File: src/rtl/counter_sampler.sv
// Two-beat read initiator for the 64-bit atomic event counter; presents {hi, lo} on valid/ready.
// Optional macro COUNTER_SAMPLER_DELTA_EN adds delta_o = sample - previous accepted sample.
module counter_sampler #(
  parameter int unsigned DATABUS = 32,
  parameter int unsigned TIMEOUT = 8
) (
  input  logic                   clk,
  input  logic                   reset_n,
  input  logic                   start_i,
  output logic                   busy_o,
  output logic                   req_o,
  output logic                   atomic_o,
  input  logic                   ack_i,
  input  logic [DATABUS-1:0]     count_i,
  output logic                   sample_valid_o,
  input  logic                   sample_ready_i,
  output logic [2*DATABUS-1:0]   sample_o,
  output logic                   err_o
`ifdef COUNTER_SAMPLER_DELTA_EN
  ,
  output logic [2*DATABUS-1:0]   delta_o
`endif
);

  localparam int unsigned WAIT_W   = $clog2(TIMEOUT + 1);
  localparam int unsigned SAMPLE_W = 2 * DATABUS;

  typedef enum logic [2:0] {
    S_IDLE,
    S_ISSUE_LO,
    S_ISSUE_HI,
    S_COLLECT,
    S_PRESENT
  } state_e;

  state_e              state_q, state_d;
  logic                req_q, req_d;
  logic                atomic_q, atomic_d;
  logic                busy_q, busy_d;
  logic                valid_q, valid_d;
  logic                err_q, err_d;
  logic                lo_seen_q, lo_seen_d;
  logic [WAIT_W-1:0]   wait_q, wait_d;
  logic [DATABUS-1:0]  lo_q, lo_d;
  logic [DATABUS-1:0]  hi_q, hi_d;

  // State and registered outputs
  always_ff @(posedge clk or negedge reset_n) begin
    if (!reset_n) begin
      state_q   <= S_IDLE;
      req_q     <= 1'b0;
      atomic_q  <= 1'b0;
      busy_q    <= 1'b0;
      valid_q   <= 1'b0;
      err_q     <= 1'b0;
      lo_seen_q <= 1'b0;
      wait_q    <= '0;
      lo_q      <= '0;
      hi_q      <= '0;
    end else begin
      state_q   <= state_d;
      req_q     <= req_d;
      atomic_q  <= atomic_d;
      busy_q    <= busy_d;
      valid_q   <= valid_d;
      err_q     <= err_d;
      lo_seen_q <= lo_seen_d;
      wait_q    <= wait_d;
      lo_q      <= lo_d;
      hi_q      <= hi_d;
    end
  end

  // Next-state, ack capture and timeout; outputs are decoded from the next state
  always_comb begin
    state_d   = state_q;
    lo_seen_d = lo_seen_q;
    wait_d    = wait_q;
    lo_d      = lo_q;
    hi_d      = hi_q;
    err_d     = 1'b0;

    case (state_q)
      S_IDLE: begin
        if (start_i) begin
          state_d   = S_ISSUE_LO;
          lo_seen_d = 1'b0;
          wait_d    = '0;
        end
      end
      S_ISSUE_LO: begin
        state_d = S_ISSUE_HI;
      end
      S_ISSUE_HI: begin
        state_d = S_COLLECT;
        if (ack_i) begin
          lo_d      = count_i;
          lo_seen_d = 1'b1;
        end
      end
      S_COLLECT: begin
        if (ack_i && lo_seen_q) begin
          hi_d    = count_i;
          state_d = S_PRESENT;
        end else if (wait_q >= WAIT_W'(TIMEOUT - 1)) begin
          // Timed out: drop whatever was captured and return without a sample
          err_d     = 1'b1;
          state_d   = S_IDLE;
          lo_d      = '0;
          hi_d      = '0;
          lo_seen_d = 1'b0;
        end else begin
          if (ack_i) begin
            lo_d      = count_i;
            lo_seen_d = 1'b1;
          end
          wait_d = (wait_q == WAIT_W'(TIMEOUT)) ? wait_q : wait_q + WAIT_W'(1);
        end
      end
      S_PRESENT: begin
        if (valid_q && sample_ready_i) begin
          state_d = S_IDLE;
        end
      end
      default: begin
        state_d = S_IDLE;
      end
    endcase

    req_d    = (state_d == S_ISSUE_LO) || (state_d == S_ISSUE_HI);
    atomic_d = (state_d == S_ISSUE_LO);
    busy_d   = (state_d != S_IDLE);
    valid_d  = (state_d == S_PRESENT);
  end

  assign busy_o         = busy_q;
  assign req_o          = req_q;
  assign atomic_o       = atomic_q;
  assign sample_valid_o = valid_q;
  assign err_o          = err_q;
  assign sample_o       = {hi_q, lo_q};

`ifdef COUNTER_SAMPLER_DELTA_EN
  logic [SAMPLE_W-1:0] prev_q, prev_d;
  logic [SAMPLE_W-1:0] delta_q, delta_d;

  always_ff @(posedge clk or negedge reset_n) begin
    if (!reset_n) begin
      prev_q  <= '0;
      delta_q <= '0;
    end else begin
      prev_q  <= prev_d;
      delta_q <= delta_d;
    end
  end

  // Delta is computed as the sample completes; previous advances only on handshake
  always_comb begin
    prev_d  = prev_q;
    delta_d = delta_q;
    if (state_q == S_COLLECT && ack_i && lo_seen_q) begin
      delta_d = {count_i, lo_q} - prev_q;
    end
    if (state_q == S_PRESENT && valid_q && sample_ready_i) begin
      prev_d = {hi_q, lo_q};
    end
  end

  assign delta_o = delta_q;
`endif

endmodule

File: config.mk
export PLATFORM = ihp-sg13g2
export DESIGN_NAME = counter_sampler
export DESIGN_NICKNAME = d
export VERILOG_FILES = /design/src/rtl/counter_sampler.sv
export SDC_FILE = /design/constraint.sdc
export NUM_CORES = 1
export LEC_CHECK = 0
export ABC_CLOCK_PERIOD_IN_PS = 1000
export BUFFER_PORTS_ARGS = -buffer_cell sg13g2_buf_2
export CAP_MARGIN = 20
export CELL_PAD_IN_SITES_DETAIL_PLACEMENT = 0
export CELL_PAD_IN_SITES_GLOBAL_PLACEMENT = 1
export CORE_MARGIN = 20
export CORE_UTILIZATION = 37
export CTS_CLUSTER_SIZE = 6
export DETAILED_ROUTE_END_ITERATION = 12
export PLACE_DENSITY_LB_ADDON = 0.1
export SLEW_MARGIN = 20
export SYNTH_ARGS = -nofsm -noshare
export SYNTH_HDL_FRONTEND = slang
export SYNTH_SLANG_ARGS = --single-unit
File: constraint.sdc
create_clock -name clk -period 1 [get_ports clk]
set_clock_uncertainty 0.05 [all_clocks]
set_input_delay 0.1 -clock clk [delete_from_list [all_inputs] [get_ports clk]]
set_output_delay 0.1 -clock clk [all_outputs]
set_load 0.01 [all_outputs]
==> results of run 1 <==
-- cells by family after synthesis --
logic type / after synthesis
DFF: 76
AOI/OAI and AO/OA: 74
muxes: 1
and+or+nand+nor: 129
buffers and inverters: 55
-- through the flow --
stage / instance area [sq um] / hold slack, ns / power, mW / utilization (%)
after global routing: 8610 / 0.0358 / 12.9 / 56.6
final: 8610 / 0.0352 / 12.2 / 56.6
after floorplan: 5900 / 0.147 / 8.04 / -
after CTS: 8360 / 0.0257 / 12.1 / 55.0
after global placement: 7340 / 0.223 / 9.90 / 48.3
after detailed placement: 7340 / 0.228 / 9.95 / 48.3
-- worst max-delay path by stage --
stage | from | to | slack [ns] | depth (start not counted)
floorplan | state_q[2]$_DFF_PN0_ | lo_q[22]$_DFFE_PN0P_ | 0.02 | 4
global placement | state_q[1]$_DFF_PN0_ | wait_q[1]$_DFFE_PN0P_ | 0.004 | 6
detailed placement | state_q[1]$_DFF_PN0_ | lo_q[22]$_DFFE_PN0P_ | -0.02 | 6
CTS | wait_q[1]$_DFFE_PN0P_ | lo_q[22]$_DFFE_PN0P_ | 0.004 | 6
global route | state_q[1]$_DFF_PN0_ | wait_q[1]$_DFFE_PN0P_ | -0.05 | 7
finish | state_q[1]$_DFF_PN0_ | hi_q[9]$_DFFE_PN0P_ | 0.004 | 6
-- worst max-delay path, delay by kind of cell (launching register included) --
kind | cells | cell delay (ns)
and+or+nand+nor | 3 | 0.35
AOI/OAI and AO/OA | 1 | 0.09
buffers and inverters | 2 | 0.19
DFF | 1 | 0.19
-- layer usage --
layer | GRT usage (%) | wire length [um] | vias to the layer above | part of all wire (%)
Metal1 | - | - | 1558 | -
Metal4 | 0 | 68 | 0 | 0.50
Metal2 | 17.1 | 7520 | 1280 | 56
Metal3 | 10.5 | 5880 | 23 | 44
Metal5 | 0 | 0 | - | 0
-- repair_timing --
| item | CTS | global route |
|---|---|---|
| setup buffers | 3 | 12 |
| pin swaps | 1 | 11 |
| endpoints found under the setup margin | 33 | 62 |
| hold endpoints to repair | 70 | 0 |
| resized for setup | 1 | 20 |
| hold buffers | 35 | 0 |
-- Yosys cell counts --
| cell | n | share of area (%) |
|---|---|---|
| nor2b_2 | 1 | 0.22 |
| buf_1 | 3 | 0.37 |
| nand4_1 | 3 | 0.55 |
| dfrbpq_1 | 76 | 63 |
| buf_8 | 3 | 1.2 |
| nand3b_1 | 3 | 0.65 |
| and3_1 | 3 | 0.65 |
| nand2b_1 | 2 | 0.31 |
| buf_2 | 3 | 0.46 |
| nor3_1 | 1 | 0.15 |
| and2_1 | 2 | 0.31 |
| nand3_1 | 3 | 0.46 |
| inv_1 | 37 | 3.4 |
| and2_2 | 1 | 0.18 |
| mux2_1 | 1 | 0.31 |
| buf_4 | 9 | 2.2 |
| a21oi_2 | 2 | 0.49 |
| nor2_2 | 1 | 0.18 |
| nand2_2 | 1 | 0.18 |
| a21o_1 | 2 | 0.43 |
| or2_1 | 1 | 0.15 |
| nand2_1 | 101 | 12 |
| o21ai_1 | 34 | 5.2 |
| a21oi_1 | 36 | 5.5 |
| nor2_1 | 5 | 0.61 |
| nor3_2 | 1 | 0.28 |
-- flip-flops by register name (all words and copies together) (netlist names) --
register,flops
atomic_o,1
busy_o,1
err_o,1
hi_q,32
lo_q,32
lo_seen_q,1
req_o,1
state_q,3
wait_q,4
-- cell type report --
cell class                 count  area [sq um]
inverter                      37           201
clock inverter                 4          21.8
timing repair buffer         209          2530
clock buffer                  17           392
multi-input combinational    204          1730
sequential                    76          3730
fill                         842          6600
-- power by group through the flow --
stage | Clock, mW | Sequential (mW) | Combinational, mW
final | 1.99 | 6.42 | 3.80
after global routing | 2.17 | 6.53 | 4.22
after CTS | 2.05 | 6.43 | 3.61
after detailed placement | 0 | 6.47 | 3.48
after global placement | 0 | 6.45 | 3.45
after floorplan | 0 | 6.62 | 1.42
==> summary.md, run 1 <==
| Metric | Value |
|---|---|
| Die height | `166 um` |
| Wire per inst | `24.6 um` |
| CTS tree | `built` |
| Most common cell after layout, fill and taps aside | `buf_2` |
| Worst path slowest cell | `dfrbpq_2` |
| FF-to-FF path depth | `6` |
| Slowest cell delay on critical path | `0.19 ns` |
| Die width | `166 um` |
| CP Data Required Time | `1.15 ns` |
| Routability cong. | `0.532` |
| Num CTS Buffers | `17` |
| Post-place setup slack | `-0.0195 ns` |
| Setup TNS | `0 ns` |
| Logic pwr share | `31.1%` |
| # H-tree levels | `4` |
| Synthesis Warnings | `1` |
| Clock share of power | `16.3%` |
| Largest family of logic cells by synthesized area | `simple AND/OR/NAND/NOR gates` |
| Fin worst setup slack | `0.00374 ns` |
| Max Slew Vio Count | `0` |
| Hold path startpoint | `ack_i` |
| FP Rows | `32` |
| Netlist Area Pre-Place | `5900 sq um` |
| MaxCap Viol Count | `0` |
| Syn Area/Cell | `17.6 sq um` |
| Cells after DPL | `477` |
| Data arrival time of the worst path | `1.15 ns` |
| Largest net degree at the start of global routing | `17` |
| Worst reg2reg path startpoint | `state_q[1]$_DFF_PN0_` |
| Startpoint Class | `register` |
| Clk sink count | `76` |
| Tap Count | `0` |
| Sequential power share | `52.5%` |
| Mux cell area share after synthesis | `0.307%` |
| Worst-Skew Late Latency | `0.33 ns` |
| Total gr overflow | `0` |
| Most frequent cells in the layout | `buf_2, nand2_1, dfrbpq_1, inv_1, buf_8` |
| Layout cell share with drive strength beyond 1 | `31.1%` |
| DR vias/cell | `5.23` |
| Post-Syn Nets | `372` |
| Starting Density | `38.8%` |
| Xor/xnor share of the synthesized area | `0%` |
| Final period util | `99.6%` |
| Clk pin slew, worst setup/hold paths | `0.03 ns` |
| Endpoint, Worst Hold | `wait_q[2]$_DFFE_PN0P_` |
| RSZ-0062 raised after global routing | `true` |
| CP Cell Sequence | `nor2b_2 -> and2_2 -> nand2_2 -> buf_8 -> buf_16 -> o21ai_1` |
| Crit end category | `register` |
| Clock Path Buffers | `2` |
| Total number of vias | `2861` |
| Root Buffer | `buf_4` |
| Pins over their fanout limit | `1` |
| Synth Register Bits | `76` |
| Max Freq | `1000 MHz` |
| Switching part of the total | `24.7%` |
| Library cells used by synthesis | `26` |
| Vias in the first global route | `3075` |
| Pleak | `481 nW` |
| Class of the worst hold path | `in2reg` |
| Worst-Margin Slew | `0.241 ns` |
| DRC viols | `0` |
| Sw power | `3.02 mW` |
| FF-to-FF End | `hi_q[9]$_DFFE_PN0P_` |
| Post-Layout Cell Count | `547` |
| Total internal power | `9.19 mW` |
| WL final | `13500 um` |
| Seq/Total Area, Yosys | `63.1%` |
| Post-Synthesis Cells | `335` |
| Fin nets | `582` |
| Die Area | `27700 sq um` |
| Initial antenna violation count | `0` |
| Core area | `15200 sq um` |
| Total global-route track usage | `6.72%` |
| Initial drt markers | `91` |
| Simple-gate share of the synthesized area | `17.3%` |
| Worst Hold Path Cells | `4` |
| Maximum fanout along the worst path | `8` |
| # diodes | `0` |
| Post-layout minimum cycle time | `0.996 ns` |
| First-pass GRT wire length | `20900 um` |
| Setup violators final | `0` |
| Flop2flop setup slack | `0.004 ns` |
| Final Hold Viols | `0` |
| Crit path kind | `reg2reg` |
| Pwr Density | `1420 nW/um^2` |
| Initial DRT Pass Iterations | `4` |
| Area delta synth->final | `45.9%` |
| Worst vdd ir | `0.0331 V` |
| PortBufs | `105` |
| Failing checks | `max-fanout violations` |
| Status | `finished, violations left` |
| Slew headroom | `90.4%` |
| Final HPWL DP | `10600 um` |
| Final antenna-violating net count | `0` |
| I/O pins | `106` |
| Complex-gate fraction of the synthesized area | `11.7%` |
Note: power is estimated with default switching activity, not from simulation.
==> inputs of run 2 (changes only) <==
- CORE_UTILIZATION: 37 -> 38
- CTS_BUF_LIST: default -> sg13g2_buf_2
- CTS_CLUSTER_DIAMETER: default -> 40
- REMOVE_ABC_BUFFERS: default -> 1
==> run 2 against run 1 <==
  * The run ends with negative hold slack, max-fanout violations, negative setup slack unresolved
  * Largest cell class unchanged
  * Sequential share of layout area shrank 1.1 points
  * Wire length increased by 1.6%
  * Register-to-register slack lost 0.04 ns
==> summary.md, run 2 (synthesis results as in run 1) <==
| Metric | Value |
|---|---|
| Pwr Density | `1340 nW/um^2 (-5.7%)` |
| DR vias/cell | `5.13 (-2.0%)` |
| Status | `finished, violations left` |
| Pins over their fanout limit | `1 (unchanged)` |
| Fin worst setup slack | `-0.0373 ns (-0.0411 ns)` |
| Slew headroom | `89.8% (-0.58 points)` |
| Most frequent cells in the layout | `buf_2, dfrbpq_1, nand2_1, nand2_2, inv_1` |
| Vias in the first global route | `3128 (+1.7%)` |
| Largest net degree at the start of global routing | `17 (unchanged)` |
| Failing checks | `negative hold slack, max-fanout violations, negative setup slack` |
| Area delta synth->final | `49.8%` |
| CP Cell Sequence | `nand3b_1 -> a21o_1 -> buf_8 -> buf_16 -> nand2_2 -> o21ai_1` |
| Core area | `15000 sq um (-1.1%)` |
| Class of the worst hold path | `in2reg` |
| Total number of vias | `2819 (-1.5%)` |
| First-pass GRT wire length | `20800 um (-0.52%)` |
| Total gr overflow | `0 (unchanged)` |
| I/O pins | `106 (unchanged)` |
| Final core utilization | `58.8% (+2.2 points)` |
| Root Buffer | `buf_2` |
| Slowest cell delay on critical path | `0.21 ns (+0.02 ns)` |
| Clock Path Buffers | `2 (unchanged)` |
| Top Registers | `hi_q x32, lo_q x32, wait_q x4` |
| Worst path slowest cell | `dfrbpq_2` |
| Layout cell share with drive strength beyond 1 | `43.8% (+13 points)` |
| Pleak | `455 nW (-5.3%)` |
| Worst path bufs/invs | `2 (unchanged)` |
| Setup violators final | `31 (+31)` |
| Worst vdd ir | `0.0122 V (-63%)` |
| Die Area | `27100 sq um (-2.0%)` |
| CP top delay family | `compound AO/OA/AOI/OAI gates` |
| Min Hold Slack | `-0.100 ns (-0.135 ns)` |
| Die height | `165 um (-1.0%)` |
| Crit end category | `register` |
| Wire per inst | `24.9 um (+1.1%)` |
| Routability cong. | `0.533 (+0.34%)` |
| Most common cell after layout, fill and taps aside | `buf_2` |
| DRC viols | `0 (unchanged)` |
| Crit path kind | `reg2reg` |
| Num CTS Buffers | `17 (unchanged)` |
| Tap Count | `0 (unchanged)` |
| WL final | `13700 um (+1.6%)` |
| Fin nets | `585 (+0.52%)` |
| Fill cells | `832 (-1.2%)` |
| Final HPWL DP | `10400 um (-2.4%)` |
| Max Slew Vio Count | `0 (unchanged)` |
| Worst-Skew Late Latency | `0.33 ns (about the same)` |
| Initial drt markers | `107 (+18%)` |
| Final period util | `104% (+4.1 points)` |
| CTS tree | `built` |
| Worst-Margin Slew | `0.255 ns (+0.0146 ns)` |
| Initial antenna violation count | `0 (unchanged)` |
| Post-layout minimum cycle time | `1.04 ns (+0.0411 ns)` |
| Clk sink count | `76 (unchanged)` |
| Die width | `165 um (-1.0%)` |
| Dpl cell area | `7300 sq um (-0.62%)` |
| CP Data Required Time | `1.16 ns (about the same)` |
| Maximum fanout along the worst path | `8 (unchanged)` |
| Final antenna-violating net count | `0 (unchanged)` |
| Design Power | `11.8 mW (-3.3%)` |
| Max Freq | `964 MHz (-4.0%)` |
| Initial DRT Pass Iterations | `4 (unchanged)` |
| PortBufs | `105 (unchanged)` |
| MaxCap Viol Count | `0 (unchanged)` |
| Number of hold-repair buffers added at the cts stage | `34 (-2.9%)` |
| Post-place setup slack | `-0.0246 ns (-0.00505 ns)` |
| # diodes | `0 (unchanged)` |
| Starting Density | `39.3% (+0.45 points)` |
| FP Rows | `32 (unchanged)` |
| Total global-route track usage | `6.95% (+0.23 points)` |
| # H-tree levels | `4 (unchanged)` |
| Clk pin slew, worst setup/hold paths | `0.07 ns (+0.04 ns)` |
| Final Hold Viols | `2 (+2)` |
| RSZ-0062 raised after global routing | `true` |
| Data arrival time of the worst path | `1.19 ns (+0.04 ns)` |
| Final instance area | `8840 sq um (+2.6%)` |
| Startpoint Class | `register` |
==> run 2: cell count changes in the layout (fill, tap and decap cells not counted), moves of 3 or more <==
cell	previous run	this run
buf_2	109	133
a21oi_1	35	18
a21oi_2	3	20
buf_1	35	28
buf_16	3	8
buf_8	37	22
nand2_1	101	60
buf_4	7	4
nand2_2	1	42
==> run 2: layer usage <==
layer	share of wire, %	wire [um]	GRT usage, %
Metal2	56	7630	16.9
Metal3	43	5940	11.5
Metal4	0.80	110	0
Metal5	0	0	0
==> run 2: worst register-to-register path: stages, from the launching register on <==
cell	delay, ns
dfrbpq_2	0.21
nand3b_1	0.19
a21o_1	0.20
buf_8	0.11
buf_16	0.08
nand2_2	0.03
o21ai_1	0.05
==> run 2: layout make-up <==
| type | count | area [sq um] | share of cell area [%] |
|---|---|---|---|
| flip-flops and latches | 76 | 3730 | 42.2 |
| repair buffers | 212 | 2750 | 31.1 |
| multi-input cells | 204 | 1980 | 22.4 |
| inverters | 37 | 201 | 2.28 |
| clock buffers | 17 | 154 | 1.74 |
| clock inverters | 4 | 21.8 | 0.246 |
==> run 2: where the power goes <==
group          internal [mW]  total [mW]  switching, mW
combinational           2.39        4.39           1.99
sequential              5.95        6.43          0.484
clock                  0.343        1.00          0.661
==> run 2: repair_timing <==
item / CTS / global route
endpoints found under the hold margin: 70 / 2
pin swaps: 6 / 13
gates resized for setup: 12 / 89
setup buffers: 8 / 11
cloned: 0 / 0
setup endpoints to repair: 52 / 67
==> run 2: final timing paths <==
path,start,end,slack [ns],cells after the start
worst min-delay path,count_i[18],lo_q[18]$_DFFE_PN0P_,-0.10,3
worst max-delay path,state_q[2]$_DFF_PN0_,hi_q[28]$_DFFE_PN0P_,-0.04,6
worst min register to register,hi_q[27]$_DFFE_PN0P_,hi_q[27]$_DFFE_PN0P_,0.24,2
worst max register to register,state_q[2]$_DFF_PN0_,hi_q[28]$_DFFE_PN0P_,-0.04,6
min in group asynchronous,reset_n,lo_q[30]$_DFFE_PN0P_,0.34,2
max in group asynchronous,reset_n,wait_q[1]$_DFFE_PN0P_,0.24,3
==> run 2: stage by stage <==
stage	TNS (ns)	cells
after CTS	-0.0283	540
after global placement	0	477
after floorplan	-14.37	317
after detailed placement	-0.166	477
after global routing	-2.91	550
final	-0.685	550
==> inputs of run 3 (changes only) <==
- BUFFER_PORTS_ARGS: -buffer_cell sg13g2_buf_2 -> default
- CORE_ASPECT_RATIO: default -> 1.4
- CORE_UTILIZATION: 38 -> 43
- DONT_BUFFER_PORTS: default -> 1
- PLACE_DENSITY: default -> 0.78
- PLACE_DENSITY_LB_ADDON: 0.1 -> default
==> run 3 against run 2 <==
  * The run still ends with negative hold slack, max-fanout violations, negative setup slack unresolved
  * Fmax increased by 0.70%
  * Worst setup slack improved by 0.0072 ns
  * Sequential share of layout area increased by 7.5 points
  * Register-to-register slack about the same
  * Cell count decreased by 21%
  * Die area decreased by 8.4%
  * Final area decreased by 15%
  * Wire length decreased by 6.5%
  * Largest power group unchanged
==> summary.md, run 3 (synthesis results as in run 1) <==
| Metric | Value |
|---|---|
| Max Freq | `971 MHz (+0.70%)` |
| Num CTS Buffers | `17 (unchanged)` |
| Failing checks | `negative hold slack, max-fanout violations, negative setup slack` |
| Maximum fanout along the worst path | `3 (-5)` |
| Core area | `13000 sq um (-13%)` |
| MaxCap Viol Count | `0 (unchanged)` |
| Most frequent cells in the layout | `nand2_1, dfrbpq_1, inv_1, o21ai_1, dlygate4sd3_1` |
| RSZ-0062 raised after global routing | `true` |
| PortBufs | `0 (-100%)` |
| # H-tree levels | `4 (unchanged)` |
| Die width | `139 um (-16%)` |
| Root Buffer | `buf_2` |
| First-pass GRT wire length | `18700 um (-9.7%)` |
| Final Hold Viols | `78 (+76)` |
| Routed length on Metal4 | `367 um (+230%)` |
| Clock Path Buffers | `2 (unchanged)` |
| Routability cong. | `0.530 (-0.69%)` |
| Fin nets | `471 (-19%)` |
| Vias in the first global route | `2521 (-19%)` |
| CP Cell Sequence | `nor2b_2 -> and2_2 -> buf_1 -> nand4_1 -> mux2_1` |
| CP top delay family | `simple AND/OR/NAND/NOR gates` |
| Initial antenna violation count | `0 (unchanged)` |
| WL final | `12800 um (-6.5%)` |
| Flop2flop setup slack | `-0.03 ns (about the same)` |
| Initial drt markers | `96 (-10%)` |
| Area delta synth->final | `27.2%` |
| Crit end category | `register` |
| Die height | `179 um (+8.5%)` |
| DR vias/cell | `5.86 (+14%)` |
| Clk pin slew, worst setup/hold paths | `0.07 ns (about the same)` |
| FF-to-FF path depth | `5 (-1)` |
| Top Registers | `hi_q x32, lo_q x32, wait_q x4` |
| Starting Density | `45.4% (+6.1 points)` |
| CP Data Required Time | `1.15 ns (about the same)` |
| Post-layout minimum cycle time | `1.03 ns (-0.00725 ns)` |
| Final instance area | `7510 sq um (-15%)` |
| Number of hold-repair buffers added at the cts stage | `34 (unchanged)` |
| Slowest cell delay on critical path | `0.20 ns (about the same)` |
| Pleak | `398 nW (-13%)` |
| Fin worst setup slack | `-0.0301 ns (+0.00725 ns)` |
| Top sig layer | `Metal4` |
| Most common cell after layout, fill and taps aside | `nand2_1` |
| Clk sink count | `76 (unchanged)` |
| Total global-route track usage | `6.99% (+0.038 points)` |
| DRC viols | `0 (unchanged)` |
| Initial DRT Pass Iterations | `4 (unchanged)` |
| Startpoint Class | `register` |
| Setup violators final | `29 (-6.5%)` |
| # diodes | `0 (unchanged)` |
| Worst vdd ir | `0.0114 V (-6.6%)` |
| Worst path slowest cell | `dfrbpq_1` |
| Final HPWL DP | `9100 um (-12%)` |
| CTS tree | `built` |
| Metal2 Routed Length | `7450 um (-2.4%)` |
| Tap Count | `0 (unchanged)` |
| Die Area | `24800 sq um (-8.4%)` |
| Final period util | `103% (-0.72 points)` |
| Worst reg2reg path startpoint | `state_q[1]$_DFF_PN0_` |
| Metal3 WL | `4990 um (-16%)` |
| Total gr overflow | `0 (unchanged)` |
| Crit path kind | `reg2reg` |
| Layout cell share with drive strength beyond 1 | `20.6% (-23 points)` |
| Class of the worst hold path | `in2async` |
| Pins over their fanout limit | `1 (unchanged)` |
| Data arrival time of the worst path | `1.18 ns (about the same)` |
| Total number of vias | `2556 (-9.3%)` |
| Dpl cell area | `6160 sq um (-16%)` |
| Worst-Margin Slew | `0.162 ns (-0.0936 ns)` |
| I/O pins | `106 (unchanged)` |
| Pwr Density | `1430 nW/um^2 (+6.9%)` |
| Wire per inst | `29.4 um (+18%)` |
| Max Slew Vio Count | `0 (unchanged)` |
| Min Hold Slack | `-0.171 ns (-0.0705 ns)` |
| Final antenna-violating net count | `0 (unchanged)` |
| Worst-Skew Late Latency | `0.31 ns (-0.02 ns)` |
| Status | `finished, violations left` |
| Largest net degree at the start of global routing | `77 (+60)` |
| Slew headroom | `93.5% (+3.7 points)` |
| FP Rows | `35 (+9.4%)` |
| FF-to-FF End | `wait_q[1]$_DFFE_PN0P_` |
| Worst path bufs/invs | `1 (-1)` |
==> run 3: how the worst max path moves through the flow <==
stage,from,depth (start not counted),end,slack [ns]
2_1_floorplan,state_q[1]$_DFF_PN0_,4,lo_q[28]$_DFFE_PN0P_,-0.38
3_3_place_gp,wait_q[0]$_DFFE_PN0P_,6,lo_q[31]$_DFFE_PN0P_,-0.02
3_5_place_dp,state_q[0]$_DFF_PN0_,5,lo_q[10]$_DFFE_PN0P_,-0.05
4_1_cts,state_q[1]$_DFF_PN0_,5,hi_q[28]$_DFFE_PN0P_,-0.007
5_1_grt,state_q[0]$_DFF_PN0_,7,lo_q[9]$_DFFE_PN0P_,-0.09
6_report,state_q[1]$_DFF_PN0_,5,wait_q[1]$_DFFE_PN0P_,-0.03
==> run 3: what timing repair did <==
| item | 4_1_cts | 5_1_grt |
|---|---|---|
| gates resized for setup | 7 | 55 |
| pin swaps | 4 | 17 |
| setup buffers | 4 | 23 |
| endpoints found under the setup margin | 48 | 59 |
| endpoints found under the hold margin | 149 | 80 |
==> run 3: cell type report <==
class / count / area [sq um]
clock buffer: 17 / 154
clock inverter: 4 / 21.8
fill: 704 / 5510
inverter: 37 / 201
multi-input combinational: 204 / 1830
sequential: 76 / 3740
timing repair buffer: 98 / 1570
==> run 3: layer usage <==
metal / GRT usage (%) / vias up
Metal4: 0 / 0
Metal5: 0 / -
Metal2: 19.5 / 1175
Metal1: - / 1330
Metal3: 9.78 / 51
==> run 3: through the flow <==
step	power [mW]	std cells	TNS, ns	worst slack (ns)	utilization (%)
2_1_floorplan	7.85	317	-14.37	-0.383	-
3_3_place_gp	8.96	355	-0.185	-0.0200	47.3
3_5_place_dp	9.03	355	-0.563	-0.0477	47.3
4_1_cts	10.1	414	-0.0366	-0.00723	53.4
5_1_grt	11.3	436	-3.32	-0.0933	57.7
6_report	10.7	436	-0.464	-0.0301	57.7
==> run 3: power by group <==
part / switching [mW] / internal (mW) / total (mW)
logic: 1.30 / 1.60 / 2.90
registers: 0.885 / 5.96 / 6.85
clock network: 0.645 / 0.343 / 0.988
